File: src/rtl/mc_pkg.sv
// mc_pkg: shared encodings for the multicycle controller.
//   state_e  : FSM state encoding (IF=0, ID=1, EX=2, MEM=3, WB=4)
//   cls_e    : decoded instruction class latched in ID
//   ALU_*/EXT_*/PC_* : Aluctrl, ExtOp and PCSrc select codes
//   OP_*/FN_*: OpCode and funct field values of the supported instructions
package mc_pkg;

   typedef enum logic [2:0] {
      S_IF  = 3'd0,
      S_ID  = 3'd1,
      S_EX  = 3'd2,
      S_MEM = 3'd3,
      S_WB  = 3'd4
   } state_e;

   typedef enum logic [3:0] {
      CLS_NONE = 4'd0,
      CLS_ADDU = 4'd1,
      CLS_SUBU = 4'd2,
      CLS_ORI  = 4'd3,
      CLS_LUI  = 4'd4,
      CLS_LW   = 4'd5,
      CLS_SW   = 4'd6,
      CLS_BEQ  = 4'd7,
      CLS_J    = 4'd8,
      CLS_ILL  = 4'd9
   } cls_e;

   localparam logic [1:0] ALU_ADD = 2'b00;
   localparam logic [1:0] ALU_SUB = 2'b01;
   localparam logic [1:0] ALU_OR  = 2'b10;
   localparam logic [1:0] ALU_LUI = 2'b11;

   localparam logic [1:0] EXT_ZERO  = 2'b00;
   localparam logic [1:0] EXT_SIGN  = 2'b01;
   localparam logic [1:0] EXT_UPPER = 2'b10;

   localparam logic [1:0] PC_SEQ = 2'b00;
   localparam logic [1:0] PC_BR  = 2'b01;
   localparam logic [1:0] PC_JMP = 2'b10;

   localparam logic [5:0] OP_RTYPE = 6'b000000;
   localparam logic [5:0] OP_ORI   = 6'b001101;
   localparam logic [5:0] OP_LUI   = 6'b001111;
   localparam logic [5:0] OP_LW    = 6'b100011;
   localparam logic [5:0] OP_SW    = 6'b101011;
   localparam logic [5:0] OP_BEQ   = 6'b000100;
   localparam logic [5:0] OP_J     = 6'b000010;
   localparam logic [5:0] FN_ADDU  = 6'b100001;
   localparam logic [5:0] FN_SUBU  = 6'b100011;

   function automatic logic is_rtype(cls_e c);
      return c == CLS_ADDU || c == CLS_SUBU;
   endfunction

endpackage

File: src/rtl/mc_decode.sv
// mc_decode: combinational OpCode/funct to instruction-class decoder.
//   OpCode : in  6 instruction opcode field
//   funct  : in  6 instruction function field (R-type only)
//   cls    : out 4 cls_e code; CLS_ILL for any unsupported pair
module mc_decode
   import mc_pkg::*;
(
   input  logic [5:0] OpCode,
   input  logic [5:0] funct,
   output logic [3:0] cls
);

   cls_e c;

   always_comb begin
      c = CLS_ILL;
      case (OpCode)
         OP_RTYPE: c = funct == FN_ADDU ? CLS_ADDU : funct == FN_SUBU ? CLS_SUBU : CLS_ILL;
         OP_ORI:   c = CLS_ORI;
         OP_LUI:   c = CLS_LUI;
         OP_LW:    c = CLS_LW;
         OP_SW:    c = CLS_SW;
         OP_BEQ:   c = CLS_BEQ;
         OP_J:     c = CLS_J;
         default:  c = CLS_ILL;
      endcase
   end

   assign cls = c;

endmodule

File: src/rtl/multicycle_ctrl.sv
// multicycle_ctrl: five-state multicycle MIPS-subset control FSM with memory wait timeout.
//   clk, rst_n       : clock, synchronous active-low reset
//   OpCode, funct    : instruction fields from the instruction register
//   zero             : ALU zero flag (beq)
//   mem_ready        : memory access-complete handshake
//   PCWr..Alusrc     : datapath enables/selects
//   ExtOp, Aluctrl, PCSrc : 2-bit datapath selects
//   illegal, timeout : one-cycle event pulses
//   state            : current FSM state
module multicycle_ctrl
   import mc_pkg::*;
#(
   parameter int MEM_TIMEOUT = 15
) (
   input  logic       clk,
   input  logic       rst_n,
   input  logic [5:0] OpCode,
   input  logic [5:0] funct,
   input  logic       zero,
   input  logic       mem_ready,
   output logic       PCWr,
   output logic       IRWr,
   output logic       MemR,
   output logic       MemW,
   output logic       RegW,
   output logic       RegDst,
   output logic       Mem2R,
   output logic       Alusrc,
   output logic [1:0] ExtOp,
   output logic [1:0] Aluctrl,
   output logic [1:0] PCSrc,
   output logic       illegal,
   output logic       timeout,
   output logic [2:0] state
);

   localparam logic [3:0] TO_CNT = 4'(MEM_TIMEOUT);

   state_e     st, st_n;
   cls_e       cls_q, cls_d, cls;
   logic [3:0] cnt, cnt_n;
   logic [3:0] cls_raw;
   logic       to_hit;

   mc_decode u_decode (
      .OpCode (OpCode),
      .funct  (funct),
      .cls    (cls_raw)
   );

   assign cls_d = cls_e'(cls_raw);
   // In ID the register is not yet loaded, so the live decode drives the routing.
   assign cls = st == S_ID ? cls_d : cls_q;
   assign to_hit = (st == S_IF || st == S_MEM) && cnt == TO_CNT && !mem_ready;
   assign state = st;

   always_comb begin
      st_n    = st;
      PCWr    = 1'b0;
      IRWr    = 1'b0;
      MemR    = 1'b0;
      MemW    = 1'b0;
      RegW    = 1'b0;
      RegDst  = 1'b0;
      Mem2R   = 1'b0;
      Alusrc  = 1'b0;
      ExtOp   = EXT_ZERO;
      Aluctrl = ALU_ADD;
      PCSrc   = PC_SEQ;
      illegal = 1'b0;
      timeout = 1'b0;
      case (st)
         S_IF: begin
            MemR = 1'b1;
            if (mem_ready) begin
               IRWr = 1'b1;
               PCWr = 1'b1;
               st_n = S_ID;
            end else if (to_hit) begin
               timeout = 1'b1;
               st_n    = S_IF;
            end
         end
         S_ID: begin
            if (cls == CLS_J) begin
               PCWr  = 1'b1;
               PCSrc = PC_JMP;
               st_n  = S_IF;
            end else if (cls == CLS_ILL) begin
               illegal = 1'b1;
               st_n    = S_IF;
            end else begin
               st_n = S_EX;
            end
         end
         S_EX: begin
            Alusrc  = cls == CLS_ORI || cls == CLS_LUI || cls == CLS_LW || cls == CLS_SW;
            ExtOp   = cls == CLS_LUI ? EXT_UPPER : (cls == CLS_LW || cls == CLS_SW) ? EXT_SIGN : EXT_ZERO;
            Aluctrl = cls == CLS_ORI ? ALU_OR : cls == CLS_LUI ? ALU_LUI :
                      (cls == CLS_SUBU || cls == CLS_BEQ) ? ALU_SUB : ALU_ADD;
            PCWr    = cls == CLS_BEQ && zero;
            PCSrc   = cls == CLS_BEQ ? PC_BR : PC_SEQ;
            st_n    = cls == CLS_BEQ ? S_IF : (cls == CLS_LW || cls == CLS_SW) ? S_MEM : S_WB;
         end
         S_MEM: begin
            MemR = cls == CLS_LW;
            // The write strobe is withdrawn in the abandon cycle so no partial store lands.
            MemW = cls == CLS_SW && !to_hit;
            if (mem_ready) begin
               st_n = cls == CLS_LW ? S_WB : S_IF;
            end else if (to_hit) begin
               timeout = 1'b1;
               st_n    = S_IF;
            end
         end
         S_WB: begin
            RegW   = 1'b1;
            RegDst = is_rtype(cls);
            Mem2R  = cls == CLS_LW;
            st_n   = S_IF;
         end
         default: st_n = S_IF;
      endcase
   end

   // Only IF/MEM waits self-loop; any transition (including a timeout re-entry of IF) clears.
   assign cnt_n = (st_n == st && !timeout) ? cnt + 4'd1 : 4'd0;

   always_ff @(posedge clk) begin
      if (!rst_n) begin
         st    <= S_IF;
         cnt   <= 4'd0;
         cls_q <= CLS_NONE;
      end else begin
         st    <= st_n;
         cnt   <= cnt_n;
         if (st == S_ID)
            cls_q <= cls_d;
      end
   end

endmodule

File: config.mk
export PLATFORM = asap7
export DESIGN_NAME = multicycle_ctrl
export DESIGN_NICKNAME = d
export VERILOG_FILES = /design/src/rtl/mc_pkg.sv /design/src/rtl/mc_decode.sv /design/src/rtl/multicycle_ctrl.sv
export SDC_FILE = /design/constraint.sdc
export NUM_CORES = 1
export LEC_CHECK = 0
export BUFFER_PORTS_ARGS = -buffer_cell BUFx2_ASAP7_75t_R
export CORE_MARGIN = 2
export CORE_UTILIZATION = 57
export CORNER = BC
export DETAILED_ROUTE_END_ITERATION = 10
export MAX_ROUTING_LAYER = M5
export PLACE_DENSITY = 0.85
export SYNTH_ARGS = -nofsm -noshare
export SYNTH_HDL_FRONTEND = slang
export SYNTH_HIERARCHICAL = 1
export SYNTH_MINIMUM_KEEP_SIZE = 0
export SYNTH_SLANG_ARGS = --single-unit
File: constraint.sdc
# times in ps, capacitances in fF
create_clock -name clk -period 660 [get_ports clk]
set_input_delay 66 -clock clk [delete_from_list [all_inputs] [get_ports clk]]
set_output_delay 66 -clock clk [all_outputs]
set_load 2 [all_outputs]
File: asap7_excerpts/config.mk
# From asap7/config.mk (excerpt)
# The design's config.mk overrides what is set with ?=.
export DONT_USE_CELLS          = *x1p*_ASAP7* *xp*_ASAP7*
export DONT_USE_CELLS          += SDF* ICG*
export PLACE_DENSITY ?= 0.60
export MIN_ROUTING_LAYER       ?= M2
export MIN_CLK_ROUTING_LAYER   ?= M4
export MAX_ROUTING_LAYER       ?= M7
File: asap7_excerpts/tech.lef
# From asap7/lef/asap7_tech_1x_201209.lef (excerpt)
LAYER M2
  TYPE ROUTING ;
  DIRECTION HORIZONTAL ;
  WIDTH 0.018 ;
  PITCH 0.045 0.036 ;
END M2
LAYER M3
  TYPE ROUTING ;
  DIRECTION VERTICAL ;
  PITCH 0.036 ;
  WIDTH 0.018 ;
END M3
LAYER M4
  TYPE ROUTING ;
  DIRECTION HORIZONTAL ;
  PITCH 0.048 ;
  WIDTH 0.024 ;
END M4
LAYER M5
  TYPE ROUTING ;
  DIRECTION VERTICAL ;
  PITCH 0.048 ;
  WIDTH 0.024 ;
END M5
LAYER M6
  TYPE ROUTING ;
  DIRECTION HORIZONTAL ;
  PITCH 0.064 ;
  WIDTH 0.032 ;
END M6
LAYER M7
  TYPE ROUTING ;
  DIRECTION VERTICAL ;
  PITCH 0.064 ;
  WIDTH 0.032 ;
  TYPE ROUTING ;
  DIRECTION VERTICAL ;
END M7
# From asap7/lef/asap7sc7p5t_28_R_1x_220121a.lef (excerpt)
SITE asap7sc7p5t
  CLASS CORE ;
  SIZE 0.054 BY 0.270 ;
END asap7sc7p5t
File: asap7_excerpts/setRC.tcl
# From asap7/setRC.tcl (excerpt)
# kohm/um and fF/um, for estimates until the routed wires are extracted.
set_layer_rc -layer M2 -resistance 4.62311E-02 -capacitance 1.84542E-01
set_layer_rc -layer M3 -resistance 3.63251E-02 -capacitance 1.53955E-01
set_layer_rc -layer M4 -resistance 2.03083E-02 -capacitance 1.89434E-01
set_layer_rc -layer M5 -resistance 1.93005E-02 -capacitance 1.71593E-01
set_layer_rc -layer M6 -resistance 1.18619E-02 -capacitance 1.76146E-01
set_layer_rc -layer M7 -resistance 1.25311E-02 -capacitance 1.47030E-01
set_wire_rc -signal -resistance 3.23151E-02 -capacitance 1.73323E-01
set_wire_rc -clock -resistance 5.13971E-02 -capacitance 1.44549E-01
File: asap7_excerpts/cells.lib
/* An excerpt, not the whole library; the values are those that the flow read. It holds, for a
   selection of cell families, the type with the most total area after synthesis of the first run.
   It also covers part of the worst setup path after synthesis of the first run. Some of that path's
   arcs have their delay table, with only the index points near the path's slews and loads. Where
   several tables fit an arc's edges, the slowest sets its delay; tables that set no delay on this
   path are left out. All files have the units and conditions of the first. Everything else is left
   out. */
/* asap7/lib/NLDM/asap7sc7p5t_AO_RVT_FF_nldm_211120.lib.gz */
library (asap7sc7p5t_AO_RVT_FF_nldm_211120) {
  delay_model : table_lookup;
  capacitive_load_unit (1,ff);
  leakage_power_unit : "1pW";
  time_unit : "1ps";
  voltage_unit : "1V";
  input_threshold_pct_fall : 50;
  input_threshold_pct_rise : 50;
  nom_temperature : 0;
  nom_voltage : 0.77;
  output_threshold_pct_fall : 50;
  output_threshold_pct_rise : 50;
  slew_lower_threshold_pct_fall : 10;
  slew_lower_threshold_pct_rise : 10;
  slew_upper_threshold_pct_fall : 90;
  slew_upper_threshold_pct_rise : 90;
  operating_conditions (PVT_0P77V_0C) {
    process : 1;
    temperature : 0;
    voltage : 0.77;
  }
  lu_table_template (delay_template_7x7_x1) {
    variable_1 : input_net_transition;
    variable_2 : total_output_net_capacitance;
  }
  cell (AOI21x1_ASAP7_75t_R) {
    area : 0.11664;
    pin (Y) {
      direction : output;
      function : "(!A1 * !B) + (!A2 * !B)";
      timing () {
        related_pin : "A2";
        timing_sense : negative_unate;
        timing_type : combinational;
        cell_rise (delay_template_7x7_x1) {
          index_1 ("10, 20, 40");
          index_2 ("1.44, 2.88");
          values ( \
            "10.6628, 14.3608", \
            "12.7651, 16.7629", \
            "15.8286, 20.4805" \
          );
        }
      }
      timing () {
        related_pin : "B";
        timing_sense : negative_unate;
        timing_type : combinational;
        when : "(A1 * !A2)";
        cell_rise (delay_template_7x7_x1) {
          index_1 ("10, 20");
          index_2 ("0.36, 0.72");
          values ( \
            "8.05003, 9.04459", \
            "10.1169, 11.4443" \
          );
        }
      }
    }
    pin (A1) {
      direction : input;
      capacitance : 1.23979;
    }
    pin (A2) {
      direction : input;
      capacitance : 1.08977;
    }
    pin (B) {
      direction : input;
      capacitance : 1.24162;
    }
  }
}
/* asap7/lib/NLDM/asap7sc7p5t_INVBUF_RVT_FF_nldm_220122.lib.gz */
library (asap7sc7p5t_INVBUF_RVT_FF_nldm_211120) {
  lu_table_template (delay_template_7x7_x1) {
    variable_1 : input_net_transition;
    variable_2 : total_output_net_capacitance;
  }
  cell (BUFx6f_ASAP7_75t_R) {
    area : 0.1458;
    pin (Y) {
      direction : output;
      function : "A";
      timing () {
        related_pin : "A";
        timing_sense : positive_unate;
        timing_type : combinational;
        cell_fall (delay_template_7x7_x1) {
          index_1 ("5, 10");
          index_2 ("2.88, 5.76, 11.52, 23.04");
          values ( \
            "11.6621, 13.293, 16.0337, 20.8956", \
            "13.3651, 14.9841, 17.745, 22.5971" \
          );
        }
      }
    }
    pin (A) {
      direction : input;
      capacitance : 1.33316;
    }
  }
  cell (INVx1_ASAP7_75t_R) {
    area : 0.04374;
    pin (Y) {
      direction : output;
      function : "!A";
      timing () {
        related_pin : "A";
        timing_sense : negative_unate;
        timing_type : combinational;
        cell_fall (delay_template_7x7_x1) {
          index_1 ("5, 10, 20");
          index_2 ("0.72, 1.44");
          values ( \
            "4.69356, 6.37879", \
            "5.91043, 7.93671", \
            "7.4414, 10.1602" \
          );
        }
      }
    }
    pin (A) {
      direction : input;
      capacitance : 0.683716;
    }
  }
}
/* asap7/lib/NLDM/asap7sc7p5t_OA_RVT_FF_nldm_211120.lib.gz */
library (asap7sc7p5t_OA_RVT_FF_nldm_211120) {
  lu_table_template (delay_template_7x7_x1) {
    variable_1 : input_net_transition;
    variable_2 : total_output_net_capacitance;
  }
  cell (OA211x2_ASAP7_75t_R) {
    area : 0.11664;
    leakage_power () {
      value : 109.87;
    }
    pin (Y) {
      direction : output;
      function : "(A1 * B * C) + (A2 * B * C)";
      timing () {
        related_pin : "C";
        timing_sense : positive_unate;
        timing_type : combinational;
        when : "(A1 * A2 * B)";
        cell_fall (delay_template_7x7_x1) {
          index_1 ("10, 20");
          index_2 ("1.44, 2.88");
          values ( \
            "28.6706, 31.5883", \
            "31.9513, 34.8739" \
          );
        }
      }
    }
    pin (A1) {
      direction : input;
      capacitance : 0.541166;
    }
    pin (A2) {
      direction : input;
      capacitance : 0.570419;
    }
    pin (B) {
      direction : input;
      capacitance : 0.437017;
    }
    pin (C) {
      direction : input;
      capacitance : 0.447261;
    }
  }
}
/* asap7/lib/NLDM/asap7sc7p5t_SIMPLE_RVT_FF_nldm_211120.lib.gz */
library (asap7sc7p5t_SIMPLE_RVT_FF_nldm_250407) {
  lu_table_template (delay_template_7x7) {
    variable_1 : input_net_transition;
    variable_2 : total_output_net_capacitance;
  }
  cell (AND3x1_ASAP7_75t_R) {
    area : 0.08748;
    cell_leakage_power : 64.4823;
    leakage_power () {
      value : 64.4823;
    }
    pin (Y) {
      direction : output;
      function : "(A * B * C)";
    }
    pin (A) {
      direction : input;
      capacitance : 0.653322;
    }
    pin (B) {
      direction : input;
      capacitance : 0.612447;
    }
    pin (C) {
      direction : input;
      capacitance : 0.645417;
    }
  }
  cell (OR4x1_ASAP7_75t_R) {
    area : 0.10206;
    pin (Y) {
      direction : output;
      function : "(A) + (B) + (C) + (D)";
      timing () {
        related_pin : "D";
        timing_sense : positive_unate;
        timing_type : combinational;
        cell_fall (delay_template_7x7) {
          index_1 ("5, 10");
          index_2 ("1.44, 2.88");
          values ( \
            "28.3551, 33.0621", \
            "29.148, 33.85" \
          );
        }
      }
    }
    pin (A) {
      direction : input;
      capacitance : 0.65693;
    }
    pin (B) {
      direction : input;
      capacitance : 0.613645;
    }
    pin (C) {
      direction : input;
      capacitance : 0.612334;
    }
    pin (D) {
      direction : input;
      capacitance : 0.630443;
    }
  }
  cell (OR4x2_ASAP7_75t_R) {
    area : 0.11664;
    pin (Y) {
      direction : output;
      function : "(A) + (B) + (C) + (D)";
      timing () {
        related_pin : "D";
        timing_sense : positive_unate;
        timing_type : combinational;
        cell_rise (delay_template_7x7) {
          index_1 ("10, 20");
          index_2 ("1.44, 2.88");
          values ( \
            "14.413, 16.7087", \
            "17.2772, 19.5627" \
          );
        }
      }
    }
    pin (A) {
      direction : input;
      capacitance : 0.656953;
    }
    pin (B) {
      direction : input;
      capacitance : 0.61397;
    }
    pin (C) {
      direction : input;
      capacitance : 0.611683;
    }
    pin (D) {
      direction : input;
      capacitance : 0.629715;
    }
  }
}
/* asap7/lib/NLDM/asap7sc7p5t_SEQ_RVT_FF_nldm_220123.lib */
library (asap7sc7p5t_SEQ_RVT_FF_nldm_220123) {
  cell (DFFHQNx1_ASAP7_75t_R) {
    area : 0.2916;
    leakage_power () {
      value : 150.698;
    }
    pin (QN) {
      direction : output;
      function : "IQN";
    }
    pin (CLK) {
      direction : input;
      capacitance : 0.52201;
    }
    pin (D) {
      direction : input;
      capacitance : 0.62135;
    }
    ff (IQN,IQNN) {
      clocked_on : "CLK";
      next_state : "!D";
    }
  }
}
# [Use of the excerpt's cells after synthesis of the first run]
[synth_cells_by_type] cell="DFFHQNx1" count=11 area_um2=3.208
[synth_cells_by_type] cell="OA211x2" count=10 area_um2=1.166
[synth_cells_by_type] cell="AND3x1" count=13 area_um2=1.137
[synth_cells_by_type] cell="INVx1" count=19 area_um2=0.831
[synth_cells_by_type] cell="BUFx6f" count=4 area_um2=0.583
[synth_cells_by_type] cell="AOI21x1" count=3 area_um2=0.350
[synth_cells_by_type] cell="OR4x1" count=2 area_um2=0.204
[synth_cells_by_type] cell="OR4x2" count=1 area_um2=0.117
[synth_cells_by_type] cell="other types (26)" count=90 area_um2=9.681
[synth_cells_by_type] cell="all cells" count=153 area_um2=17.277

# [Cell delays on the worst setup path before layout of the first run]
# No wires, ideal clock.
[synth_launch] path_kind="input to output" port_arrival_ps=66.0
[synth_arcs] cell="BUFx6f" arc="A -> Y" edge_in_out="fall -> fall" in_slew_ps=0.0 load_cap_fF=6.91 arc_delay_ps=12.1 out_arrival_ps=78.1
[synth_arcs] cell="OR4x1" arc="D -> Y" edge_in_out="fall -> fall" in_slew_ps=9.2 load_cap_fF=1.62 arc_delay_ps=29.6 out_arrival_ps=107.8
[synth_arcs] cell="OR3x1" arc="C -> Y" edge_in_out="fall -> fall" in_slew_ps=14.6 load_cap_fF=1.92 arc_delay_ps=25.4 out_arrival_ps=133.2
[synth_arcs] cell="AOI21x1" arc="B -> Y" edge_in_out="fall -> rise" in_slew_ps=14.4 load_cap_fF=0.62 arc_delay_ps=9.8 out_arrival_ps=142.9
[synth_arcs] cell="OR4x2" arc="D -> Y" edge_in_out="rise -> rise" in_slew_ps=11.4 load_cap_fF=2.87 arc_delay_ps=17.1 out_arrival_ps=160.0
[synth_arcs] cell="INVx1" arc="A -> Y" edge_in_out="rise -> fall" in_slew_ps=11.5 load_cap_fF=1.12 arc_delay_ps=7.3 out_arrival_ps=167.4
[synth_arcs] cell="OR3x1" arc="B -> Y" edge_in_out="fall -> fall" in_slew_ps=8.6 load_cap_fF=2.52 arc_delay_ps=25.7 out_arrival_ps=193.1
[synth_arcs] cell="OA211x2" arc="C -> Y" edge_in_out="fall -> fall" in_slew_ps=17.3 load_cap_fF=1.69 arc_delay_ps=31.6 out_arrival_ps=224.7
[synth_arcs] cell="OR3x1" arc="B -> Y" edge_in_out="fall -> fall" in_slew_ps=11.9 load_cap_fF=1.09 arc_delay_ps=22.0 out_arrival_ps=246.7
[synth_arcs] cell="AOI21x1" arc="A2 -> Y" edge_in_out="fall -> rise" in_slew_ps=10.4 load_cap_fF=2.00 arc_delay_ps=12.2 out_arrival_ps=258.9
[synth_capture] arrival_time_ps=258.9 required_time_ps=594.0 path_slack_ps=335.1

==> impl_metrics.env, run 1 <==
export IMPL_status="finished, final reports clean"
export IMPL_finalClockSkew_ps=2.50
export IMPL_cp_max_fo=8
export IMPL_io_buffers=34
export IMPL_cts_tree="built"
export IMPL_max_cap_violations=0
export IMPL_synth_top_area_frac=0.186
export IMPL_dr_wl_m3_um=180
export IMPL_ys_flop_type="DFFHQNx1"
export IMPL_max_clock_path_buffers=2
export IMPL_cts_resized=0
export IMPL_io_pins=35
export IMPL_ys_warn_count=33
export IMPL_leakage_nw=13.3
export IMPL_cp_num_buf_inv=3
export IMPL_r2r_start="state[0]"
export IMPL_syn_area_um2=17.3
export IMPL_utilization=0.736
export IMPL_start_util=0.624
export IMPL_synthArstFlopShare=0
export IMPL_pwr_share_comb=0.286
export IMPL_die_w_um=9.51
export IMPL_antenna_left=0
export IMPL_wl_m2_um=151
export IMPL_end_kind="output pin"
export IMPL_seqPwrFrac=0.376
export IMPL_ys_seq_area_frac=0.186
export IMPL_setup_viol=0
export IMPL_core_area_um2=27.7
export IMPL_min_delay_start="rst_n"
export IMPL_synth_distinct_cells=34
export IMPL_syn_inst=153
export IMPL_drtIter0Drc=37
export IMPL_crit_chain="BUFx2 > OR4x1 > OR3x1 > AOI21x1 > OR4x2 > INVx1 > OR3x1 > OA211x2 > OR3x1 > AOI21x1 > BUFx2"
export IMPL_grt_pass1_vias=1429
export IMPL_tightest_slew_ps=95.8
export IMPL_cp_required_ps=594
export IMPL_critPathTopFamily="simple AND/OR/NAND/NOR gates"
export IMPL_area_growth_pct=18.0
export IMPL_drv_slew=0
export IMPL_p_sw_mw=0.0231
export IMPL_slew_headroom=0.701
export IMPL_drc=0
export IMPL_grt_total_usage=0.0696
export IMPL_via_per_inst=6.91
export IMPL_cp_slowest_stage_delay_ps=33
export IMPL_cp_slowest_cell="OA211x2"
export IMPL_diodes=0
export IMPL_fin_nets=200
export IMPL_cts_root_buf="BUFx2"
export IMPL_vias=1528
export IMPL_htreeDepth=1
export IMPL_cpMostUsedCell="OR3x1"
export IMPL_power_frac_clock=0.338
export IMPL_dieArea_um2=90.3
export IMPL_postCtsSetupBuffers=0
export IMPL_gp_congestion=0.549
export IMPL_swShare=0.300
export IMPL_rsz0062_at_grt="no"
export IMPL_synthMostInstantiatedCell="INVx1"
export IMPL_hpwl_um=324
export IMPL_fillCellCount=143
export IMPL_synthTopCellsByCount="INVx1, AND3x1, DFFHQNx1"
export IMPL_holdCritPathClass="in -> reg"
export IMPL_setup_tns_ps=0
export IMPL_grt_pass1_wl_um=641
export IMPL_wl_m4_um=47
export IMPL_crit_path_start_kind="input pin"
export IMPL_yosysTopAreaCell="DFFHQNx1"
export IMPL_grtUsagem2=0.112
export IMPL_grt_use_m3=0.104
export IMPL_grt_max_degree=18
export IMPL_critPathKind="in -> out"
export IMPL_cp_startpoint="OpCode[3]"
export IMPL_drive_above_1_share=0.470
export IMPL_syn_avg_cell_area_um2=0.113
export IMPL_fin_crit_ps=357
export IMPL_cp_arrival_ps=291
export IMPL_ctsHoldBuffers=0
export IMPL_synthesis_nets=169
export IMPL_grt_busiest_layer="M2"
export IMPL_powerDensity_nw_per_um2=3780
export IMPL_die_y_um=9.51
export IMPL_numCtsBuffers=3
export IMPL_hold_viol=0
export IMPL_post_drt_wl_per_cell_um=1.78
export IMPL_fin_crit_sh=0.540
export IMPL_wirelength_um=393
export IMPL_power_internal_mw=0.0538
export IMPL_ys_ff_latch=11
export IMPL_drt_pass1_iter_count=4
export IMPL_clock_sinks=11
export IMPL_clk_pin_slew_worst_paths_ps=18
export IMPL_fmax_mhz=2800
export IMPL_yosys_top_cells_area="DFFHQNx1, OA211x2, AND3x1"
export IMPL_use_m4=0.0308
export IMPL_insertion_delay_ps=31
export IMPL_overflow=0
export IMPL_rows=19
export IMPL_vdd_ir_drop_worst_mv=1.88
## cells by family after synthesis
group,Yosys count,share of synthesized area
AND/OR/NAND/NOR,66,0.377
XOR/XNOR,5,0.0473
AO/OA/AOI/OAI,41,0.277
flip-flops,11,0.186
buffers and inverters,30,0.113
## registers in the layout, summed over array words and instances (netlist names)
| signal | flops |
|---|---|
| cls_q | 4 |
| state | 3 |
| cnt | 4 |
## layout by cell type, fill, tap and decap left out, drive strengths merged, types with 9 or more instances in the layout
master   n
BUF     38
INV     22
AND3    13
DFFHQN  11
OR3     11
AND2    10
OA211   10
AO21     9
AND4     9
## power by group through the flow
stage,clock network [mW],registers [mW],logic (mW)
2_1_floorplan,0,0.0288,0.0189
3_3_place_gp,0,0.0298,0.0215
3_5_place_dp,0,0.0299,0.0218
4_1_cts,0.0259,0.0289,0.0219
5_1_grt,0.0271,0.0291,0.0229
6_report,0.0260,0.0289,0.0220
## metal layers
metal  share of wire  vias to the layer above
M1                 -                      612
M7                 0                        -
M4              0.12                       14
M6                 0                        0
M2              0.38                      800
M3              0.46                      102
M5             0.031                        0
## cell type report
class,count,area (µm²),area share
inverters,22,1.02,0.0501
well taps,38,1.11,0.0544
multi-input cells,112,12.1,0.594
flip-flops and latches,11,3.21,0.157
repair buffers,34,2.48,0.122
clock buffers,4,0.452,0.0222
## path summary, 6_finish.rpt
| check | slack (ps) | depth (start not counted) | end |
|---|---|---|---|
| worst max-delay path | 303 | 11 | Aluctrl[0] |
| worst min-delay path | 54 | 2 | state[0] |
| worst max register to register | 419 | 5 | cnt[1] |
| worst min register to register | 64 | 2 | cls_q[1] |
## through the flow
step | worst slack, ps | power (mW) | hold slack [ps] | std cells | instance area [µm²]
floorplan | 335 | 0.0476 | 59.0 | 153 | 17.3
global placement | 309 | 0.0513 | 62.1 | 217 | 19.9
finish | 303 | 0.0769 | 54.2 | 221 | 20.4
global route | 298 | 0.0790 | 52.8 | 221 | 20.4
CTS | 306 | 0.0768 | 53.6 | 221 | 20.4
detailed placement | 306 | 0.0517 | 63.0 | 217 | 19.9
## worst register-to-register path: cells and delay by family, from the launching register on
kind / cells / stage delay [ps]
AOI/OAI and AO/OA: 2 / 53
buffers and inverters: 1 / 40
and+or+nand+nor: 2 / 68
DFF: 1 / 75
(Power assumes the default switching activity.)
==> run 2, diff against run 1 <==
--- a/config.mk
+++ b/config.mk
@@ -7,11 +7,11 @@
 export LEC_CHECK = 0
 export BUFFER_PORTS_ARGS = -buffer_cell BUFx2_ASAP7_75t_R
 export CORE_MARGIN = 2
-export CORE_UTILIZATION = 57
+export CORE_UTILIZATION = 49
 export CORNER = BC
 export DETAILED_ROUTE_END_ITERATION = 10
 export MAX_ROUTING_LAYER = M5
-export PLACE_DENSITY = 0.85
+export PLACE_DENSITY = 0.78
 export SYNTH_ARGS = -nofsm -noshare
 export SYNTH_HDL_FRONTEND = slang
 export SYNTH_HIERARCHICAL = 1
==> constraint.sdc (replaced) <==
# times in ps, capacitances in fF
create_clock -name clk -period 290 [get_ports clk]
set_input_delay 29 -clock clk [delete_from_list [all_inputs] [get_ports clk]]
set_output_delay 29 -clock clk [all_outputs]
set_load 2 [all_outputs]
==> run 2 against run 1 <==
  * Utilization down 11 points
  * Non-clock buffer count up 2
  * Clock power up 130%
  * Die area up 9.3%
  * Clock skew down 0.59 ps
  * Design area up 1.4%
  * Power up 130%
  * Register-to-register slack worse by 340 ps
  * Worst hold slack worse by 36 ps
  * Cell count up 2.7%
  * Worst setup slack worse by 300 ps
==> impl_metrics.env, run 2 (synthesized netlist as in run 1, its figures left out) <==
export IMPL_ctsHoldBuffers=0
export IMPL_final_cell_mix="BUFx2, INVx1, AND3x1"
export IMPL_wirelength_um=417
export IMPL_htreeDepth=1
export IMPL_vias=1551
export IMPL_max_clock_path_buffers=2
export IMPL_whs_path_depth=2
export IMPL_power_frac_clock=0.336
export IMPL_postCtsSetupBuffers=0
export IMPL_numPlacedInstances=223
export IMPL_fin_crit_ps=283
export IMPL_grt_total_usage=0.0649
export IMPL_cts_resized=0
export IMPL_fmax_mhz=3530
export IMPL_hold_viol=0
export IMPL_post_drt_wl_per_cell_um=1.84
export IMPL_io_pins=35
export IMPL_numCtsBuffers=3
export IMPL_area_growth_pct=19.7
export IMPL_cp_arrival_ps=254
export IMPL_seqPwrFrac=0.366
export IMPL_grt_pass1_wl_um=661
export IMPL_grt_max_degree=17
export IMPL_cts_root_buf="BUFx2"
export IMPL_gp_congestion=0.545
export IMPL_insertion_delay_ps=30
export IMPL_hold_path_end="state[0]"
export IMPL_final_common_cell="BUFx2"
export IMPL_setup_tns_ps=0
export IMPL_status="finished, final reports clean"
export IMPL_clk_pin_slew_worst_paths_ps=18
export IMPL_io_buffers=34
export IMPL_dieArea_um2=98.7
export IMPL_holdCritPathClass="in -> reg"
export IMPL_tightest_slew_ps=68.1
export IMPL_critPathKind="in -> out"
export IMPL_setup_viol=0
export IMPL_drive_above_1_share=0.476
export IMPL_start_util=0.522
export IMPL_hpwl_um=347
export IMPL_cp_required_ps=261
export IMPL_end_kind="output pin"
export IMPL_drc=0
export IMPL_leakage_nw=13.6
export IMPL_power_internal_mw=0.123
export IMPL_finalClockSkew_ps=1.90
export IMPL_p_sw_mw=0.0528
export IMPL_reg2reg_to="cnt[3]"
export IMPL_swShare=0.301
export IMPL_powerDensity_nw_per_um2=8500
export IMPL_slew_headroom=0.787
export IMPL_drv_slew=0
export IMPL_cp_max_fo=8
export IMPL_r2r_start="state[1]"
export IMPL_rsz0062_at_grt="no"
export IMPL_pwr_share_comb=0.297
export IMPL_hold_ws_ps=18.0
export IMPL_max_cap_violations=0
export IMPL_die_y_um=9.94
export IMPL_die_w_um=9.94
export IMPL_clock_sinks=11
export IMPL_diodes=0
export IMPL_crit_path_start_kind="input pin"
export IMPL_drt_pass1_iter_count=3
export IMPL_final_cells=227
export IMPL_fin_nets=202
export IMPL_cts_tree="built"
export IMPL_reg2regPathDepth=5
export IMPL_antenna_left=0
export IMPL_fin_crit_sh=0.976
export IMPL_min_delay_start="rst_n"
export IMPL_drtIter0Drc=29
export IMPL_rows=21
export IMPL_via_per_inst=6.83
export IMPL_core_area_um2=33.1
export IMPL_overflow=0
export IMPL_grt_pass1_vias=1390
export IMPL_vdd_ir_drop_worst_mv=5.50
export IMPL_r2r_setup_slack_ps=77
run 2: changes by cell type in the layout (fill, tap and decap cells not counted):
cell,delta
BUFx3,+2
run 2: per-stage QoR:
step                      instance area (µm²)  worst slack, ps  utilization  total power, mW
final                                    20.7             7.05        0.625            0.176
after global routing                     20.7             1.23        0.625            0.181
after CTS                                20.7             7.92        0.625            0.176
after detailed placement                 20.2             8.36        0.612            0.118
after global placement                   20.2             10.8        0.612            0.118
after floorplan                          17.3             30.2            -            0.108
run 2: how the worst max path moves through the flow:
stage,from,to,cells past startpoint
2_1_floorplan,OpCode[3],cnt[0],10
3_3_place_gp,OpCode[3],Aluctrl[0],11
3_5_place_dp,OpCode[3],Aluctrl[0],11
4_1_cts,OpCode[3],Aluctrl[0],11
5_1_grt,OpCode[3],Aluctrl[0],11
6_report,OpCode[3],Aluctrl[0],11
run 2: final cells by class:
cell class              instances  area [µm²]
clock buffers                   4       0.452
fillers                       192        12.4
inverters                      22        1.02
multi-input cells             112        12.1
flip-flops and latches         11        3.21
well taps                      42        1.22
repair buffers                 36        2.65
run 2: power by group through the flow:
stage	clock network [mW]	registers (mW)	logic (mW)
after global placement	0	0.0663	0.0514
after global routing	0.0616	0.0645	0.0547
after CTS	0.0597	0.0643	0.0522
final	0.0591	0.0644	0.0522
after detailed placement	0	0.0664	0.0520
after floorplan	0	0.0655	0.0429
run 2: critical path, stage by stage:
cell and delay, ps:
BUFx2 20, OR4x1 33, OR3x1 27, AOI21x1 11, OR4x2 18, INVx1 9, OR3x1 27, OA211x2 33
OR3x1 22, AOI21x1 9, BUFx2 16
run 2: routing by layer:
| metal | part of all wire | up-vias | wire length (µm) | global-route usage |
|---|---|---|---|---|
| M1 | - | 615 | - | - |
| M2 | 0.40 | 818 | 167 | 0.114 |
| M3 | 0.47 | 96 | 195 | 0.0969 |
| M4 | 0.074 | 22 | 31 | 0.00984 |
| M5 | 0.058 | 0 | 24 | 0.0204 |
| M6 | 0 | 0 | 0 | - |
| M7 | 0 | - | 0 | - |
==> run 3, diff against run 2 <==
--- a/config.mk
+++ b/config.mk
@@ -10,8 +10,10 @@
 export CORE_UTILIZATION = 49
 export CORNER = BC
 export DETAILED_ROUTE_END_ITERATION = 10
+export GPL_TIMING_DRIVEN = 0
 export MAX_ROUTING_LAYER = M5
 export PLACE_DENSITY = 0.78
+export SLEW_MARGIN = 20
 export SYNTH_ARGS = -nofsm -noshare
 export SYNTH_HDL_FRONTEND = slang
 export SYNTH_HIERARCHICAL = 1
==> constraint.sdc (replaced) <==
# times in ps, capacitances in fF
create_clock -name clk -period 290 [get_ports clk]
set_input_delay 29 -clock clk [delete_from_list [all_inputs] [get_ports clk]]
set_output_delay 29 -clock clk [all_outputs]
set_load 0.5 [all_outputs]
==> run 3 against run 2 <==
  * Worst hold slack worse by 0.080 ps
  * Non-clock buffer count up 4
  * Worst setup slack gained 6.7 ps
  * Clock skew barely moved
  * Register-to-register slack better by 16 ps
  * Cell count is 1.8% higher
  * Global-route usage fell by 0.13 points
  * Sequential power shrank 0.8%
  * Die area unchanged
  * Sequential share of layout area is 0.45 points lower
  * Flip-flop and latch count unchanged
  * Clock power down 2%
  * Critical path type unchanged
  * Critical endpoint unchanged
==> impl_metrics.env, run 3 (synthesized netlist as in run 1, its figures left out) <==
export IMPL_status="finished, final reports clean"
export IMPL_htreeDepth=1
export IMPL_clk_pin_slew_worst_paths_ps=17
export IMPL_grt_pass1_wl_um=657
export IMPL_io_buffers=32
export IMPL_fmax_mhz=3620
export IMPL_drc=0
export IMPL_fin_nets=206
export IMPL_cts_tree="built"
export IMPL_fin_crit_sh=0.952
export IMPL_vdd_ir_drop_worst_mv=4.51
export IMPL_drtIter0Drc=22
export IMPL_post_drt_wl_per_cell_um=1.73
export IMPL_crit_path_start_kind="input pin"
export IMPL_vias=1578
export IMPL_gp_congestion=0.515
export IMPL_final_common_cell="BUFx2"
export IMPL_clock_sinks=11
export IMPL_diodes=0
export IMPL_leakage_nw=14.4
export IMPL_finalClockSkew_ps=1.94
export IMPL_ctsHoldBuffers=0
export IMPL_cp_arrival_ps=247
export IMPL_hold_viol=0
export IMPL_drive_above_1_share=0.487
export IMPL_start_util=0.522
export IMPL_drv_slew=0
export IMPL_critPathKind="in -> out"
export IMPL_max_cap_violations=0
export IMPL_die_y_um=9.94
export IMPL_overflow=0
export IMPL_end_kind="output pin"
export IMPL_r2r_start="cnt[0]"
export IMPL_cp_startpoint="OpCode[2]"
export IMPL_rows=21
export IMPL_core_area_um2=33.1
export IMPL_area_growth_pct=23.2
export IMPL_fin_crit_ps=276
export IMPL_cts_root_buf="BUFx2"
export IMPL_cts_resized=0
export IMPL_powerDensity_nw_per_um2=8270
export IMPL_tightest_slew_ps=42.1
export IMPL_die_w_um=9.94
export IMPL_r2r_setup_slack_ps=94
export IMPL_numCtsBuffers=3
export IMPL_final_cell_mix="BUFx2, INVx1, AND3x1"
export IMPL_drt_pass1_iter_count=3
export IMPL_setup_viol=0
export IMPL_via_per_inst=6.83
export IMPL_wirelength_um=399
export IMPL_reg2regPathDepth=5
export IMPL_grt_total_usage=0.0636
export IMPL_holdCritPathClass="in -> reg"
export IMPL_insertion_delay_ps=30
export IMPL_max_clock_path_buffers=2
export IMPL_reg2reg_to="cnt[1]"
export IMPL_cp_max_fo=7
export IMPL_grt_max_degree=11
export IMPL_postCtsSetupBuffers=0
export IMPL_cp_required_ps=261
export IMPL_antenna_left=0
export IMPL_slew_headroom=0.868
export IMPL_utilization=0.644
export IMPL_grt_pass1_vias=1448
export IMPL_crit_end="Aluctrl[0]"
export IMPL_rsz0062_at_grt="no"
export IMPL_dieArea_um2=98.7
export IMPL_hpwl_um=343
export IMPL_finalPower_mw=0.176
export IMPL_io_pins=35
export IMPL_setup_tns_ps=0
[run 3: report_power, final]
part           leakage, nW  internal (mW)  switching, mW  total (mW)
registers             1.80         0.0604        0.00349      0.0639
clock network        0.359         0.0370         0.0212      0.0582
logic                 12.2         0.0279         0.0260      0.0539
[run 3: cell type report]
| cell class | count | area (µm²) |
|---|---|---|
| sequential | 11 | 3.21 |
| buffer | 8 | 0.933 |
| fill | 198 | 11.8 |
| timing repair buffer | 32 | 2.33 |
| multi-input combinational | 112 | 12.1 |
| tap | 42 | 1.22 |
| inverter | 22 | 1.02 |
| clock buffer | 4 | 0.452 |
[run 3: how the worst min path moves through the flow]
stage | startpoint | end | slack, ps | depth (start not counted)
final | rst_n | state[0] | 18 | 2
after global routing | rst_n | state[0] | 18 | 2
after CTS | rst_n | state[0] | 17 | 2
after detailed placement | rst_n | state[0] | 52 | 2
after floorplan | rst_n | state[0] | 29 | 1
after global placement | rst_n | state[0] | 52 | 2
[run 3: worst max-delay path: stages]
cell and delay (ps):
BUFx2 18, OR4x1 31, OR3x1 26, AOI21x1 10, OR4x2 18, INVx1 8, OR3x1 27, OA211x2 33
OR3x1 23, AOI21x1 9, BUFx2 14
[run 3: per-layer routing]
layer | share of wire | global-route usage | vias to the layer above | routed length [µm]
M1 | - | - | 623 | -
M2 | 0.38 | 0.104 | 831 | 151
M3 | 0.47 | 0.0959 | 104 | 186
M4 | 0.093 | 0.0160 | 20 | 37
M5 | 0.060 | 0.0208 | 0 | 24
M6 | 0 | - | 0 | 0
M7 | 0 | - | - | 0
[run 3: metrics by stage]
stage / hold WS [ps] / cells / cell area, µm² / setup slack (ps)
after floorplan: 29.2 / 153 / 17.3 / 30.2
after global placement: 52.2 / 227 / 20.8 / 14.9
after global routing: 17.6 / 231 / 21.3 / 7.61
final: 18.0 / 231 / 21.3 / 13.8
after CTS: 17.4 / 231 / 21.3 / 14.3
after detailed placement: 52.4 / 227 / 20.8 / 12.8
